## src/rtl/add64_seq_ctrl_if.sv

```systemverilog
// Request/response bundle between a requester and the 64-bit add/subtract
// sequencer. The requester raises start with operands, the sequencer reports
// busy/done and the result with its flags.
interface add64_seq_ctrl_if;
    logic        start;
    logic        sub;
    logic [63:0] a;
    logic [63:0] b;
    logic        busy;
    logic        done;
    logic [63:0] sum;
    logic        cout;
    logic        ovf;
    logic        zero;

    modport master (
        output start, sub, a, b,
        input  busy, done, sum, cout, ovf, zero
    );

    modport slave (
        input  start, sub, a, b,
        output busy, done, sum, cout, ovf, zero
    );
endinterface

```

## src/rtl/add64_seq_ctrl.sv

```systemverilog
// 64-bit add/subtract sequencer built around a single 32-bit ripple-carry
// adder. The low half is added first, its carry-out is registered, and the
// high half is added on the following cycle. Carry, signed-overflow and
// zero flags are produced alongside the result.

// Plain 32-bit ripple-carry adder; the only adder in the design.
module rca_32bit (
    input  logic [31:0] i_a,
    input  logic [31:0] i_b,
    input  logic        i_cin,
    output logic [31:0] o_sum,
    output logic        o_cout
);
    // Bit-serial carry ripple from bit 0 to bit 31
    always_comb begin
        logic w_c;
        w_c   = i_cin;
        o_sum = '0;
        for (int i = 0; i < 32; i++) begin
            o_sum[i] = i_a[i] ^ i_b[i] ^ w_c;
            w_c      = (i_a[i] & i_b[i]) | (w_c & (i_a[i] ^ i_b[i]));
        end
        o_cout = w_c;
    end
endmodule

module add64_seq_ctrl (
    input  logic              clk,
    input  logic              rst,
    add64_seq_ctrl_if.slave   bus
);
    typedef enum logic [1:0] {
        S_IDLE = 2'd0,
        S_LO   = 2'd1,
        S_HI   = 2'd2,
        S_DONE = 2'd3
    } state_t;

    state_t      r_state;
    state_t      w_next;

    logic [63:0] r_a;
    logic [63:0] r_b;
    logic        r_sub;
    logic        r_c_mid;
    logic [63:0] r_sum;
    logic        r_cout;
    logic        r_ovf;
    logic        r_zero;

    logic [63:0] w_b_eff;
    logic [31:0] w_add_a;
    logic [31:0] w_add_b;
    logic        w_add_cin;
    logic [31:0] w_add_sum;
    logic        w_add_cout;

    // Subtraction is a + ~b + 1; the +1 enters as the low-half carry-in.
    assign w_b_eff = r_b ^ {64{r_sub}};

    // State register
    always_ff @(posedge clk or posedge rst) begin
        if (rst) begin
            r_state <= S_IDLE;
        end else begin
            r_state <= w_next;
        end
    end

    // Next-state logic: start is honoured only in IDLE, nothing is queued
    always_comb begin
        w_next = r_state;
        case (r_state)
            S_IDLE:  if (bus.start) w_next = S_LO;
            S_LO:    w_next = S_HI;
            S_HI:    w_next = S_DONE;
            S_DONE:  w_next = S_IDLE;
            default: w_next = S_IDLE;
        endcase
    end

    // Adder operand select: low half by default, high half with the
    // registered inter-half carry while in HI
    always_comb begin
        w_add_a   = r_a[31:0];
        w_add_b   = w_b_eff[31:0];
        w_add_cin = r_sub;
        if (r_state == S_HI) begin
            w_add_a   = r_a[63:32];
            w_add_b   = w_b_eff[63:32];
            w_add_cin = r_c_mid;
        end
    end

    rca_32bit u_rca (
        .i_a    (w_add_a),
        .i_b    (w_add_b),
        .i_cin  (w_add_cin),
        .o_sum  (w_add_sum),
        .o_cout (w_add_cout)
    );

    // Operand capture on accept, low-half result in LO, high half and flags in HI
    always_ff @(posedge clk or posedge rst) begin
        if (rst) begin
            r_a     <= '0;
            r_b     <= '0;
            r_sub   <= 1'b0;
            r_c_mid <= 1'b0;
            r_sum   <= '0;
            r_cout  <= 1'b0;
            r_ovf   <= 1'b0;
            r_zero  <= 1'b0;
        end else begin
            case (r_state)
                S_IDLE: begin
                    if (bus.start) begin
                        r_a   <= bus.a;
                        r_b   <= bus.b;
                        r_sub <= bus.sub;
                    end
                end
                S_LO: begin
                    r_sum[31:0] <= w_add_sum;
                    r_c_mid     <= w_add_cout;
                end
                S_HI: begin
                    r_sum[63:32] <= w_add_sum;
                    r_cout       <= w_add_cout;
                    // Operands of equal sign producing a result of the other sign
                    r_ovf        <= (r_a[63] == w_b_eff[63]) && (w_add_sum[31] != r_a[63]);
                    r_zero       <= (w_add_sum == 32'd0) && (r_sum[31:0] == 32'd0);
                end
                default: ;
            endcase
        end
    end

    assign bus.busy = (r_state != S_IDLE);
    assign bus.done = (r_state == S_DONE);
    assign bus.sum  = r_sum;
    assign bus.cout = r_cout;
    assign bus.ovf  = r_ovf;
    assign bus.zero = r_zero;
endmodule

```

## src/flat_wrapper.sv

```systemverilog
// flat-port wrapper written by rule: the top's interface ports become plain ports
module add64_seq_ctrl_flat 
  (clk, rst, bus_start, bus_sub, bus_a, bus_b, bus_busy, bus_done, bus_sum, bus_cout, bus_ovf, bus_zero);
  add64_seq_ctrl_if bus_i ();
  input  logic clk;
  input  logic rst;
  input wire logic [$bits(bus_i.start)-1:0] bus_start;
  input wire logic [$bits(bus_i.sub)-1:0] bus_sub;
  input wire logic [$bits(bus_i.a)-1:0] bus_a;
  input wire logic [$bits(bus_i.b)-1:0] bus_b;
  output wire logic [$bits(bus_i.busy)-1:0] bus_busy;
  output wire logic [$bits(bus_i.done)-1:0] bus_done;
  output wire logic [$bits(bus_i.sum)-1:0] bus_sum;
  output wire logic [$bits(bus_i.cout)-1:0] bus_cout;
  output wire logic [$bits(bus_i.ovf)-1:0] bus_ovf;
  output wire logic [$bits(bus_i.zero)-1:0] bus_zero;
  assign bus_i.start = bus_start;
  assign bus_i.sub = bus_sub;
  assign bus_i.a = bus_a;
  assign bus_i.b = bus_b;
  assign bus_busy = bus_i.busy;
  assign bus_done = bus_i.done;
  assign bus_sum = bus_i.sum;
  assign bus_cout = bus_i.cout;
  assign bus_ovf = bus_i.ovf;
  assign bus_zero = bus_i.zero;
  add64_seq_ctrl u_core (.clk(clk), .rst(rst), .bus(bus_i));
endmodule
```

## config.mk

```make
export PLATFORM = asap7
export DESIGN_NAME = add64_seq_ctrl_flat
export DESIGN_NICKNAME = d
export VERILOG_FILES = /design/src/rtl/add64_seq_ctrl_if.sv /design/src/rtl/add64_seq_ctrl.sv /design/src/flat_wrapper.sv
export SDC_FILE = /design/constraint.sdc
export NUM_CORES = 1
export LEC_CHECK = 0
export BUFFER_PORTS_ARGS = -buffer_cell BUFx4_ASAP7_75t_R
export CAP_MARGIN = 20
export CORE_MARGIN = 2.5
export CORE_UTILIZATION = 62
export CORNER = BC
export CTS_CLUSTER_DIAMETER = 20
export DETAILED_ROUTE_END_ITERATION = 10
export PLACE_DENSITY_LB_ADDON = 0.1
export RECOVER_POWER = 50
export SYNTH_ARGS = -nofsm -noshare
export SYNTH_HDL_FRONTEND = slang
export SYNTH_SLANG_ARGS = --single-unit
```

## constraint.sdc

```tcl
# times in ps, capacitances in fF
create_clock -name clk -period 1765 [get_ports clk]
set_clock_uncertainty 20 [all_clocks]
set_input_delay 529.5 -clock clk [delete_from_list [all_inputs] [get_ports clk]]
set_output_delay 529.5 -clock clk [all_outputs]
set_load 10 [all_outputs]
```

; ---- Word-level counts from Yosys, hierarchy flattened
; Index checks and enable logic that the tools add are counted.
[totals]
ff_bits = 199
inputBits = 132
out_inout_bits = 69
wordCells = 189
[classes]
eq_ne = 6
mux = 5
n_bitwise = 161
reduce_logical = 7
[op_table]
columns = op, n
row1 = $and 1x1->1, 64
row2 = $logic_not 32->1, 2
row3 = $mux 32, 2
row4 = $xor 1x1->1, 64
row5 = $xor 64x64->64, 1
row6 = $or 1x1->1, 32
row7 = $pmux 2 s4, 1
row8 = $eq 2x2->1 const B, 2
row9 = $eq 2x1->1 const B, 1
row10 = $logic_and 1x1->1, 2
row11 = $logic_not 2->1, 1
row12 = $mux 2, 1
row13 = $ne 2x2->1 const B, 1
row14 = $reduce_and 2->1, 1
row15 = $reduce_bool 2->1, 1
row16 = $eq 1x1->1, 1
row17 = $mux 1, 1
row18 = $ne 1x1->1, 1

; ---- Logic depth before layout (Yosys ltp)
; Gate-level depths: netlist of run 1.
[logic_depth]
depth_word = 68
ltp_mapped = 72
ltp_nobuf = 70

; ---- By module
; Synthesis of run 1 repeated with hierarchy kept, for this count alone.
[hier_totals]
cells_unflattened = 1035
area_unflattened_um2 = 156.239
[modules_own_cells]
columns = module, instances, cells_per_inst, area_per_inst_um2, seq_area_each_um2
row1 = add64_seq_ctrl, 1, 939, 145.042, 75.437
row2 = rca_32bit, 1, 96, 11.197, 0.000

; ---- Worst setup path after synthesis of run 1
; No wires, ideal clock.
[synth_path]
path_type = register to register
from = register u_core.r_state[1]
to = register u_core.r_zero (netlist: u_core.bus.zero)
setup_ps = 15.0
arrival_time_ps = 1167.3
t_required_ps = 1730.0
slack_ps = 562.7
path_stages_with_launch = 73
path_buffers = 3
synth_period_minus_slack_ps = 1202.3
path_cell_list = DFFASRHQNx1 -> BUFx6f -> INVx3 -> NAND2x1 -> BUFx2 -> BUFx2 -> AOI21x1 -> FAx1 -> INVx1 -> FAx1 -> INVx1 -> FAx1 -> INVx1 -> FAx1 -> INVx1 -> FAx1 -> INVx1 -> FAx1 -> (+37 left out) -> FAx1 -> INVx1 -> FAx1 -> INVx1 -> FAx1 -> INVx1 -> FAx1 -> INVx1 -> FAx1 -> INVx1 -> FAx1 -> INVx1 -> FAx1 -> FAx1 -> INVx1 -> AND5x1 -> AND4x1 -> AO32x1
[synth_via]
elab_chain_cells = 68
word_cells_on_any_way = 163
classes_between = eq/ne: 1 / mux: 3 / bitwise: 157 / reduce/logical: 2
[synth_rtl]
columns = element, line
row1 = from (decl), add64_seq_ctrl.sv:39  ; state_t r_state;
row2 = from (signal assigned), add64_seq_ctrl.sv:66  ; r_state <= w_next;
row3 = $eq 2x2->1 *, add64_seq_ctrl.sv:88  ; if (r_state == S_HI) begin
row4 = $mux 32, add64_seq_ctrl.sv:88
row5 = $xor 1x1->1, add64_seq_ctrl.sv:21  ; w_c = (i_a[i] & i_b[i]) | (w_c & (i_a[i] ^ i_b[i]));
row6 = $and 1x1->1, add64_seq_ctrl.sv:21
row7 = $or 1x1->1, add64_seq_ctrl.sv:21
row8 = $and 1x1->1, add64_seq_ctrl.sv:21
row9 = $or 1x1->1, add64_seq_ctrl.sv:21
row10 = $and 1x1->1, add64_seq_ctrl.sv:21
row11 = (+53 left out), n/a
row12 = $and 1x1->1, add64_seq_ctrl.sv:21
row13 = $or 1x1->1, add64_seq_ctrl.sv:21
row14 = $and 1x1->1, add64_seq_ctrl.sv:21
row15 = $or 1x1->1, add64_seq_ctrl.sv:21
row16 = $xor 1x1->1 *, add64_seq_ctrl.sv:20  ; o_sum[i] = i_a[i] ^ i_b[i] ^ w_c;
row17 = net u_core.u_rca.o_sum[31], add64_seq_ctrl.sv:11  ; output logic [31:0] o_sum,
row18 = $logic_not 32->1 *, add64_seq_ctrl.sv:132  ; r_zero <= (w_add_sum == 32'd0) && (r_sum[31:0] == 32'd0);
row19 = $logic_and 1x1->1 *, add64_seq_ctrl.sv:132
row20 = to (signal assigned), add64_seq_ctrl.sv:132
row21 = to (decl), add64_seq_ctrl.sv:49  ; logic r_zero;
; The timed path passes the listed nets; every way through them passes the cells marked *.
; A chain may end at the register's enable or synchronous reset.

; ---- Final worst setup path of run 1
; Same ends and word-level chain as after synthesis.

==> results of run 1 <==
==> worst max-delay path by stage <==
stage,slack [ps],cells past startpoint,end
after floorplan,563,72,u_core.bus.zero
after global placement,294,70,u_core.bus.zero
after detailed placement,281,70,u_core.bus.zero
after CTS,272,70,u_core.bus.zero
after global routing,130,70,u_core.bus.zero
final,205,70,u_core.bus.zero
==> per-stage QoR <==
step	instances	area, µm²	util, %	setup WS, ps
after floorplan	1190	161	-	563
final	1470	184	76.4	205
after CTS	1470	184	76.5	272
after global placement	1438	178	73.9	294
after global routing	1470	184	76.4	130
after detailed placement	1438	178	73.9	281
==> placed cells by master, fill, tap and decap left out, drive strengths merged <==
cell	n
BUF	225
DFFASRHQN	199
TIEHI	199
NAND2	166
OA21	165
INV	110
AND3	96
AOI21	64
AO21	34
FA	32
XOR2	31
AND5	9
AND4	8
CKINVDC	6
AND2	3
OR3	3
XNOR2	2
OR2	1
OA211	1
AO32	1
NOR2	1
==> final cells by class <==
type                            count  share of cell area, %
Clock buffer                       19                   1.96
Clock inverter                     13                   1.41
Inverter                          103                   2.46
Multi-Input combinational cell    617                   35.2
Sequential cell                   199                   41.0
Tap cell                          114                   1.81
Tie cell                          199                   4.73
Timing Repair Buffer              206                   11.4
==> logic make-up (layout without fill, tap and decap cells) <==
group / count (synthesis) / after routing / share of synthesized area (%)
compound gates: 265 / 265 / 18.0
xor+xnor: 33 / 33 / 3.46
fa+ha+maj: 32 / 32 / 4.27
buf+inv: 175 / 341 / 8.14
flops: 199 / 199 / 49.4
other cells: 1 / 199 / 0.0286
simple gates: 287 / 287 / 16.7
==> critical path: cells and delay by family (launching register included) <==
family | cells | cell delay [ps]
AOI/OAI and AO/OA | 2 | 50
xor gates and xnor gates | 1 | 23
adders and majority gates | 32 | 610
buffers and inverters | 32 | 475
DFF | 1 | 133
and+or+nand+nor | 3 | 202
==> state kept, by name, summed over array words and instances (netlist names) <==
| name | flops |
|---|---|
| u_core.bus.cout | 1 |
| u_core.bus.ovf | 1 |
| u_core.bus.sum | 64 |
| u_core.bus.zero | 1 |
| u_core.r_a | 64 |
| u_core.r_b | 64 |
| u_core.r_c_mid | 1 |
| u_core.r_state | 2 |
| u_core.r_sub | 1 |
==> routing by layer <==
| metal | track usage (%) | part of all wire, % | vias to the layer above |
|---|---|---|---|
| M6 | 0 | 0 | 0 |
| M5 | 4.81 | 7.7 | 0 |
| M3 | 16.0 | 43 | 827 |
| M4 | 4.77 | 16 | 141 |
| M7 | 0 | 0 | - |
| M1 | - | - | 3664 |
| M2 | 21.5 | 33 | 5489 |
==> reports/qor.csv, run 1 <==
metric;value;unit
fin crit share;88.4;%
DRT Pass-1 Iters;4;
post-synthesis sequential area ratio;49.4;%
status;finished with violations;
Total GRT Usage;9.43;%
routed wl M4;534;µm
# DRC;0;
Synth top area share;49.4;%
final setup TNS;0;ps
critical path capture point type;flop;
final WL;3.39;mm
TritonCTS clock tree;built;
number of global-route vias before repair;9373;
Placeable Area;241;µm²
CP max stage cell;NAND2x1;
Max Cap Viol;3;
wire per inst;2.30;µm
share of layout cells above drive strength 1;32.7;%
count of final setup violators;0;
dpl hpwl;2.52;mm
syn avg cell area;0.154;µm²
die area;428;µm²
critical path data required time;1793;ps
CP startpoint kind;flop;
hold path endpoint;u_core.bus.ovf;
Chip Height;20.7;µm
slew margin rel.;-55.5;%
Setup crit start;u_core.r_state[1];
Hold Startpoint;u_core.bus.ovf;
number of setup buffers added after CTS;0;
Area Growth Syn to Fin;20.5;%
failing checks;capacitance limit, slew limit;
Inserted Diodes;0;
CP peak stage delay;151;ps
clock slew at reported path FFs;14;ps
worst-skew pair later-pin latency;65;ps
I/O Buffers;200;
ys async rst share;100;%
Nets;1507;
post-synthesis cell type count;26;
WL M2;1.13;mm
RSZ-0062 raised after global routing;false;
hold-fix buffers at CTS;0;
yosys warns;1;
Min-Delay Path Class;flop to flop;
largest net degree at the start of global routing;136;
WL M3;1.46;mm
multi-input logic area;64.9;µm²
gr ovfl total;0;
synthesized area;153;µm²
Routed Antenna Nets;0;
main flop type after synthesis;DFFASRHQNx1;
clk root buf;BUFx4;
count leader, synth;DFFASRHQNx1;
Die X;20.7;µm
clock sinks;199;
Critical R2R Launch;u_core.r_state[1];
crit path time final;1560;ps
endpoints failing hold;0;
flop2flop setup slack;205;ps
Hold Crit Depth;1;
hold slack;20.4;ps
FF-to-FF path depth;70;
Register Area;75.4;µm²
Rows;57;
top post-synthesis cells by area;DFFASRHQNx1 49%, OA21x2 11%, NAND2x1 9.4%;
GP Congestion;0.564;
maximum clock rate;641;MHz
top cells by count, synth;199 x DFFASRHQNx1, 165 x NAND2x1, 165 x OA21x2;
Clock Path Buffers;2;
worst-margin pin slew;497;ps
Mapped Cells;992;
# resized after CTS;0;
htree depth;4;
num ports;201;
1st-iter DRT viols;462;
Filler cells;1186;
initial core utilization;63.4;%
critical path class;flop to flop;
Synth Register Bits;199;
total CTS buffers;17;
most numerous cell on the critical path;FAx1;
max-slew violations;327;
largest area contributor in the netlist;DFFASRHQNx1;
Vias per Instance;6.89;
first-pass GRT wire length;5.21;mm
DR vias;10100;
arrival time at the worst endpoint;1588;ps
Critical Path Fanout Max;68;
Reg-to-Reg End;u_core.bus.zero;
Power of run 1 is left out: the tool's default activity adds up to more than one toggle a clock period on the data nets, which glitch-free logic cannot reach.
==> inputs of run 2 (changes only) <==
CORE_UTILIZATION = 55   (was 62)
==> reports/qor.csv, run 2 (synthesized netlist as in run 1, its figures left out) <==
metric;value;unit;change
status;finished with violations;;unchanged
failing checks;capacitance limit, slew limit;;unchanged
placed cell area;179;µm²;was 178 µm²
# resized after CTS;0;;unchanged
slew margin rel.;-58.0;%;was -55.5%
Critical Path Fanout Max;38;;was 68
CP delay by family, top;adder cells;;unchanged
Max Cap Viol;1;;was 3
Total GRT Usage;9.05;%;was 9.43%
final WL;3.56;mm;was 3.39 mm
Clock Path Buffers;2;;unchanged
Vias per Instance;6.84;;was 6.89
largest net degree at the start of global routing;131;;was 136
CP startpoint kind;flop;;unchanged
hold-fix buffers at CTS;0;;unchanged
share of layout cells above drive strength 1;32.7;%;about the same
Hold Crit Depth;1;;unchanged
CP max stage cell;NAND2x1;;unchanged
Reg-to-Reg End;u_core.bus.zero;;unchanged
worst-margin pin slew;506;ps;was 497 ps
htree depth;4;;unchanged
gr ovfl total;0;;unchanged
Levels on crit path;70;;unchanged
final setup TNS;0;ps;unchanged
CP peak stage delay;141;ps;was 151 ps
I/O Buffers;200;;unchanged
wire per inst;2.41;µm;was 2.30 µm
Rows;60;;was 57
clock sinks;199;;unchanged
Hold Startpoint;u_core.bus.sum[0];;was u_core.bus.ovf
arrival time at the worst endpoint;1568;ps;was 1588 ps
Inserted Diodes;0;;unchanged
num ports;201;;unchanged
RSZ-0062 raised after global routing;false;;unchanged
1st-iter DRT viols;454;;was 462
clk root buf;BUFx4;;unchanged
Chip Height;21.7;µm;was 20.7 µm
design area;185;µm²;was 184 µm²
die area;469;µm²;was 428 µm²
initial core utilization;56.9;%;was 63.4%
Nets;1510;;was 1,507
Worst Path Buf+Inv;32;;unchanged
Critical R2R Launch;u_core.r_state[1];;unchanged
Placeable Area;269;µm²;was 241 µm²
critical path capture point type;flop;;unchanged
number of global-route vias before repair;9223;;was 9,373
DR vias;10100;;about the same
total CTS buffers;17;;unchanged
worst-skew pair later-pin latency;65;ps;about the same
max-slew violations;161;;was 327
TritonCTS clock tree;built;;unchanged
flop2flop setup slack;225;ps;was 205 ps
FF-to-FF path depth;70;;unchanged
DRT Pass-1 Iters;4;;unchanged
dpl hpwl;2.73;mm;was 2.52 mm
Min-Delay Path Class;flop to flop;;unchanged
critical path class;flop to flop;;unchanged
Routed Antenna Nets;0;;unchanged
count of final setup violators;0;;unchanged
maximum clock rate;649;MHz;was 641 MHz
GP Congestion;0.544;;was 0.564
crit path time final;1540;ps;was 1560 ps
Area Growth Syn to Fin;20.9;%;was 20.5%
# DRC;0;;unchanged
clock slew at reported path FFs;14;ps;about the same
number of setup buffers added after CTS;0;;unchanged
Die X;21.7;µm;was 20.7 µm
first-pass GRT wire length;5.45;mm;was 5.21 mm
most frequent cells in the layout;201 x BUFx4, 199 x DFFASRHQNx1, 199 x TIEHIx1;;unchanged
commonest non-fill, non-tap cell in the layout;BUFx4;;unchanged
hold path endpoint;u_core.bus.sum[0];;was u_core.bus.ovf
fin crit share;87.3;%;was 88.4%
critical path data required time;1793;ps;about the same
endpoints failing hold;0;;unchanged
==> run 2: changes by cell type in the layout (fill, tap and decap cells not counted) <==
cell | previous run | this run
BUFx8 | 1 | 3
INVx5 | 2 | 4
INVx4 | 3 | 1
INVx1 | 102 | 103
CKINVDCx6p67 | 2 | 3
CKINVDCx5p33 | 4 | 3
BUFx2 | 2 | 5
INVx3 | 3 | 0
==> run 2: metrics by stage <==
| step | std cells | utilization, % | setup WS (ps) | hold WS [ps] |
|---|---|---|---|---|
| CTS | 1479 | 69.0 | 341 | 21.4 |
| global placement | 1446 | 66.4 | 359 | 21.2 |
| floorplan | 1190 | - | 563 | 18.0 |
| finish | 1479 | 68.8 | 225 | 21.2 |
| detailed placement | 1447 | 66.6 | 348 | 21.2 |
| global route | 1479 | 68.8 | 149 | 22.7 |
==> run 2: worst register-to-register path: cells and delay by family (launching register included) <==
| family | cells | stage delay (ps) |
|---|---|---|
| and+or+nand+nor | 3 | 198 |
| adders and majority gates | 32 | 611 |
| DFF | 1 | 130 |
| AOI/OAI and AO/OA | 2 | 49 |
| buffers and inverters | 32 | 495 |
| xor gates and xnor gates | 1 | 22 |
==> run 2: area by class of cell <==
type                    count  area, µm²
clock buffers              21       3.97
multi-input cells         617       64.9
flip-flops and latches    199       75.4
fillers                  1459       83.9
clock inverters            11       2.51
well taps                 120       3.50
repair buffers            209       21.2
tie cells                 199       8.70
inverters                 103       4.51
==> run 2: worst max-delay path by stage <==
stage	to	startpoint	slack, ps
finish	u_core.bus.zero	u_core.r_state[1]	225
CTS	u_core.bus.zero	u_core.r_state[1]	341
detailed placement	u_core.bus.zero	u_core.r_state[1]	348
global placement	u_core.bus.zero	u_core.r_state[1]	359
global route	u_core.bus.zero	u_core.r_state[1]	149
floorplan	u_core.bus.zero	u_core.r_state[1]	563
==> run 2: metal layers <==
metal / global-route usage [%] / part of all wire (%) / routed length, µm
M7: 0 / 0 / 0
M5: 4.21 / 6.7 / 237
M4: 4.57 / 15 / 519
M2: 21.2 / 36 / 1280
M3: 15.2 / 43 / 1520
M6: 0 / 0 / 0
Power of run 2 is left out for the same reason.
==> inputs of run 3 (changes only) <==
RECOVER_POWER = 100   (was 50)
clock period = 1420 ps   (was 1765 ps; I/O delays follow)
==> reports/qor.csv, run 3 (synthesized netlist as in run 1, its figures left out) <==
metric;value;unit;change
status;finished with violations;;unchanged
failing checks;capacitance limit, slew limit;;unchanged
routed wl M4;484;µm;was 519 µm
final WL;3.54;mm;was 3.56 mm
critical path capture point type;flop;;unchanged
CP startpoint kind;flop;;unchanged
maximum clock rate;749;MHz;was 649 MHz
gr ovfl total;0;;unchanged
Placeable Area;269;µm²;unchanged
design area;182;µm²;was 185 µm²
flop2flop setup slack;84;ps;was 225 ps
pre-CTS WS;143;ps;was 348 ps
slew margin rel.;-49.8;%;was -58.0%
initial core utilization;56.9;%;unchanged
most numerous cell on the critical path;FAx1;;
Inserted Diodes;0;;unchanged
first-pass GRT wire length;5.36;mm;was 5.45 mm
Rows;60;;unchanged
CP peak stage delay;76;ps;was 141 ps
Hold Crit Depth;1;;unchanged
TritonCTS clock tree;built;;unchanged
hold-fix buffers at CTS;0;;unchanged
final setup TNS;0;ps;unchanged
Clock Path Buffers;2;;unchanged
I/O Buffers;200;;unchanged
Critical Path Fanout Max;70;;was 38
clock sinks;199;;unchanged
arrival time at the worst endpoint;1367;ps;was 1568 ps
Hold Startpoint;u_core.bus.sum[4];;was u_core.bus.sum[0]
Reg-to-Reg End;u_core.bus.zero;;unchanged
Max Cap Viol;2;;was 1
Total GRT Usage;8.94;%;was 9.05%
wire per inst;2.39;µm;was 2.41 µm
critical path class;flop to flop;;unchanged
post-layout util;67.8;%;was 68.8%
# resized after CTS;0;;unchanged
Routed Antenna Nets;0;;unchanged
num ports;201;;unchanged
share of layout cells above drive strength 1;32.9;%;was 32.7%
Die X;21.7;µm;unchanged
endpoints failing hold;0;;unchanged
die area;469;µm²;unchanged
placed cell area;179;µm²;unchanged
largest net degree at the start of global routing;129;;was 131
fin crit share;94.1;%;was 87.3%
worst-margin pin slew;479;ps;was 506 ps
max-slew violations;299;;was 161
critical path data required time;1451;ps;was 1793 ps
Nets;1511;;was 1,510
worst-skew pair later-pin latency;66;ps;was 65 ps
1st-iter DRT viols;485;;was 454
dpl hpwl;2.69;mm;was 2.73 mm
Min-Delay Path Class;flop to flop;;unchanged
GP Congestion;0.552;;was 0.544
WL M2;1.30;mm;was 1.28 mm
clock slew at reported path FFs;15;ps;was 14 ps
most frequent cells in the layout;199 x DFFASRHQNx1, 199 x TIEHIx1, 165 x OA21x2;;was 201 x BUFx4, 199 x DFFASRHQNx1, 199 x TIEHIx1
htree depth;4;;unchanged
count of final setup violators;0;;unchanged
RSZ-0062 raised after global routing;false;;unchanged
Filler cells;1518;;was 1,459
worst setup margin;84.2;ps;was 225 ps
# DRC;0;;unchanged
Critical R2R Launch;u_core.r_state[0];;was u_core.r_state[1]
Vias per Instance;6.87;;was 6.84
number of setup buffers added after CTS;0;;unchanged
DRT Pass-1 Iters;4;;unchanged
number of global-route vias before repair;9139;;was 9,223
Area Growth Syn to Fin;19.2;%;was 20.9%
crit path time final;1336;ps;was 1540 ps
total CTS buffers;17;;unchanged
WL M3;1.50;mm;was 1.52 mm
Chip Height;21.7;µm;unchanged
CP max stage cell;FAx1;;was NAND2x1
FF-to-FF path depth;70;;unchanged
clk root buf;BUFx4;;unchanged
hold path endpoint;u_core.bus.sum[4];;was u_core.bus.sum[0]
DR vias;10200;;was 10,100
==> run 3: changes by cell type in the layout (fill, tap and decap cells not counted), sizes merged <==
cell | before | now
BUF | 230 | 229
INV | 108 | 111
CKINVDC | 6 | 4
==> run 3: final cells by class <==
cell class                 count  area, µm²  share of cell area, %
tie                          199       8.70                   4.78
timing repair buffer         210       19.2                   10.6
multi-input combinational    617       64.9                   35.7
clock inverter                12       2.19                   1.20
sequential                   199       75.4                   41.4
tap                          120       3.50                   1.92
clock buffer                  19       3.62                   1.99
inverter                     103       4.53                   2.49
==> run 3: worst max path at each step <==
stage                            from         endpoint  slack, ps  cells past startpoint
CTS                 u_core.r_state[1]  u_core.bus.zero        137                     71
floorplan           u_core.r_state[1]  u_core.bus.zero        218                     72
global placement    u_core.r_state[1]  u_core.bus.zero        155                     71
global route        u_core.r_state[1]  u_core.bus.zero         42                     71
detailed placement  u_core.r_state[1]  u_core.bus.zero        143                     71
finish              u_core.r_state[0]  u_core.bus.zero         84                     70
==> run 3: critical path, delay by kind of cell (launching register included) <==
family,cells,cell delay (ps)
XOR/XNOR,1,22
adder cells (fa/ha/maj),32,602
flip-flops,1,50
AND/OR/NAND/NOR,3,91
buffers and inverters,32,434
AO/OA/AOI/OAI,2,36
==> run 3: metal layers <==
layer | global-route usage [%] | part of all wire, %
M6 | 0 | 0
M3 | 14.7 | 42
M5 | 4.48 | 7.4
M2 | 21.1 | 37
M4 | 4.42 | 14
M7 | 0 | 0
==> run 3: per-stage QoR <==
stage	instances	hold WS, ps
2_1_floorplan	1190	18.0
3_5_place_dp	1447	21.3
5_1_grt	1479	23.2
6_report	1479	21.5
4_1_cts	1478	21.5
3_3_place_gp	1446	19.7
Power of run 3 is left out for the same reason.
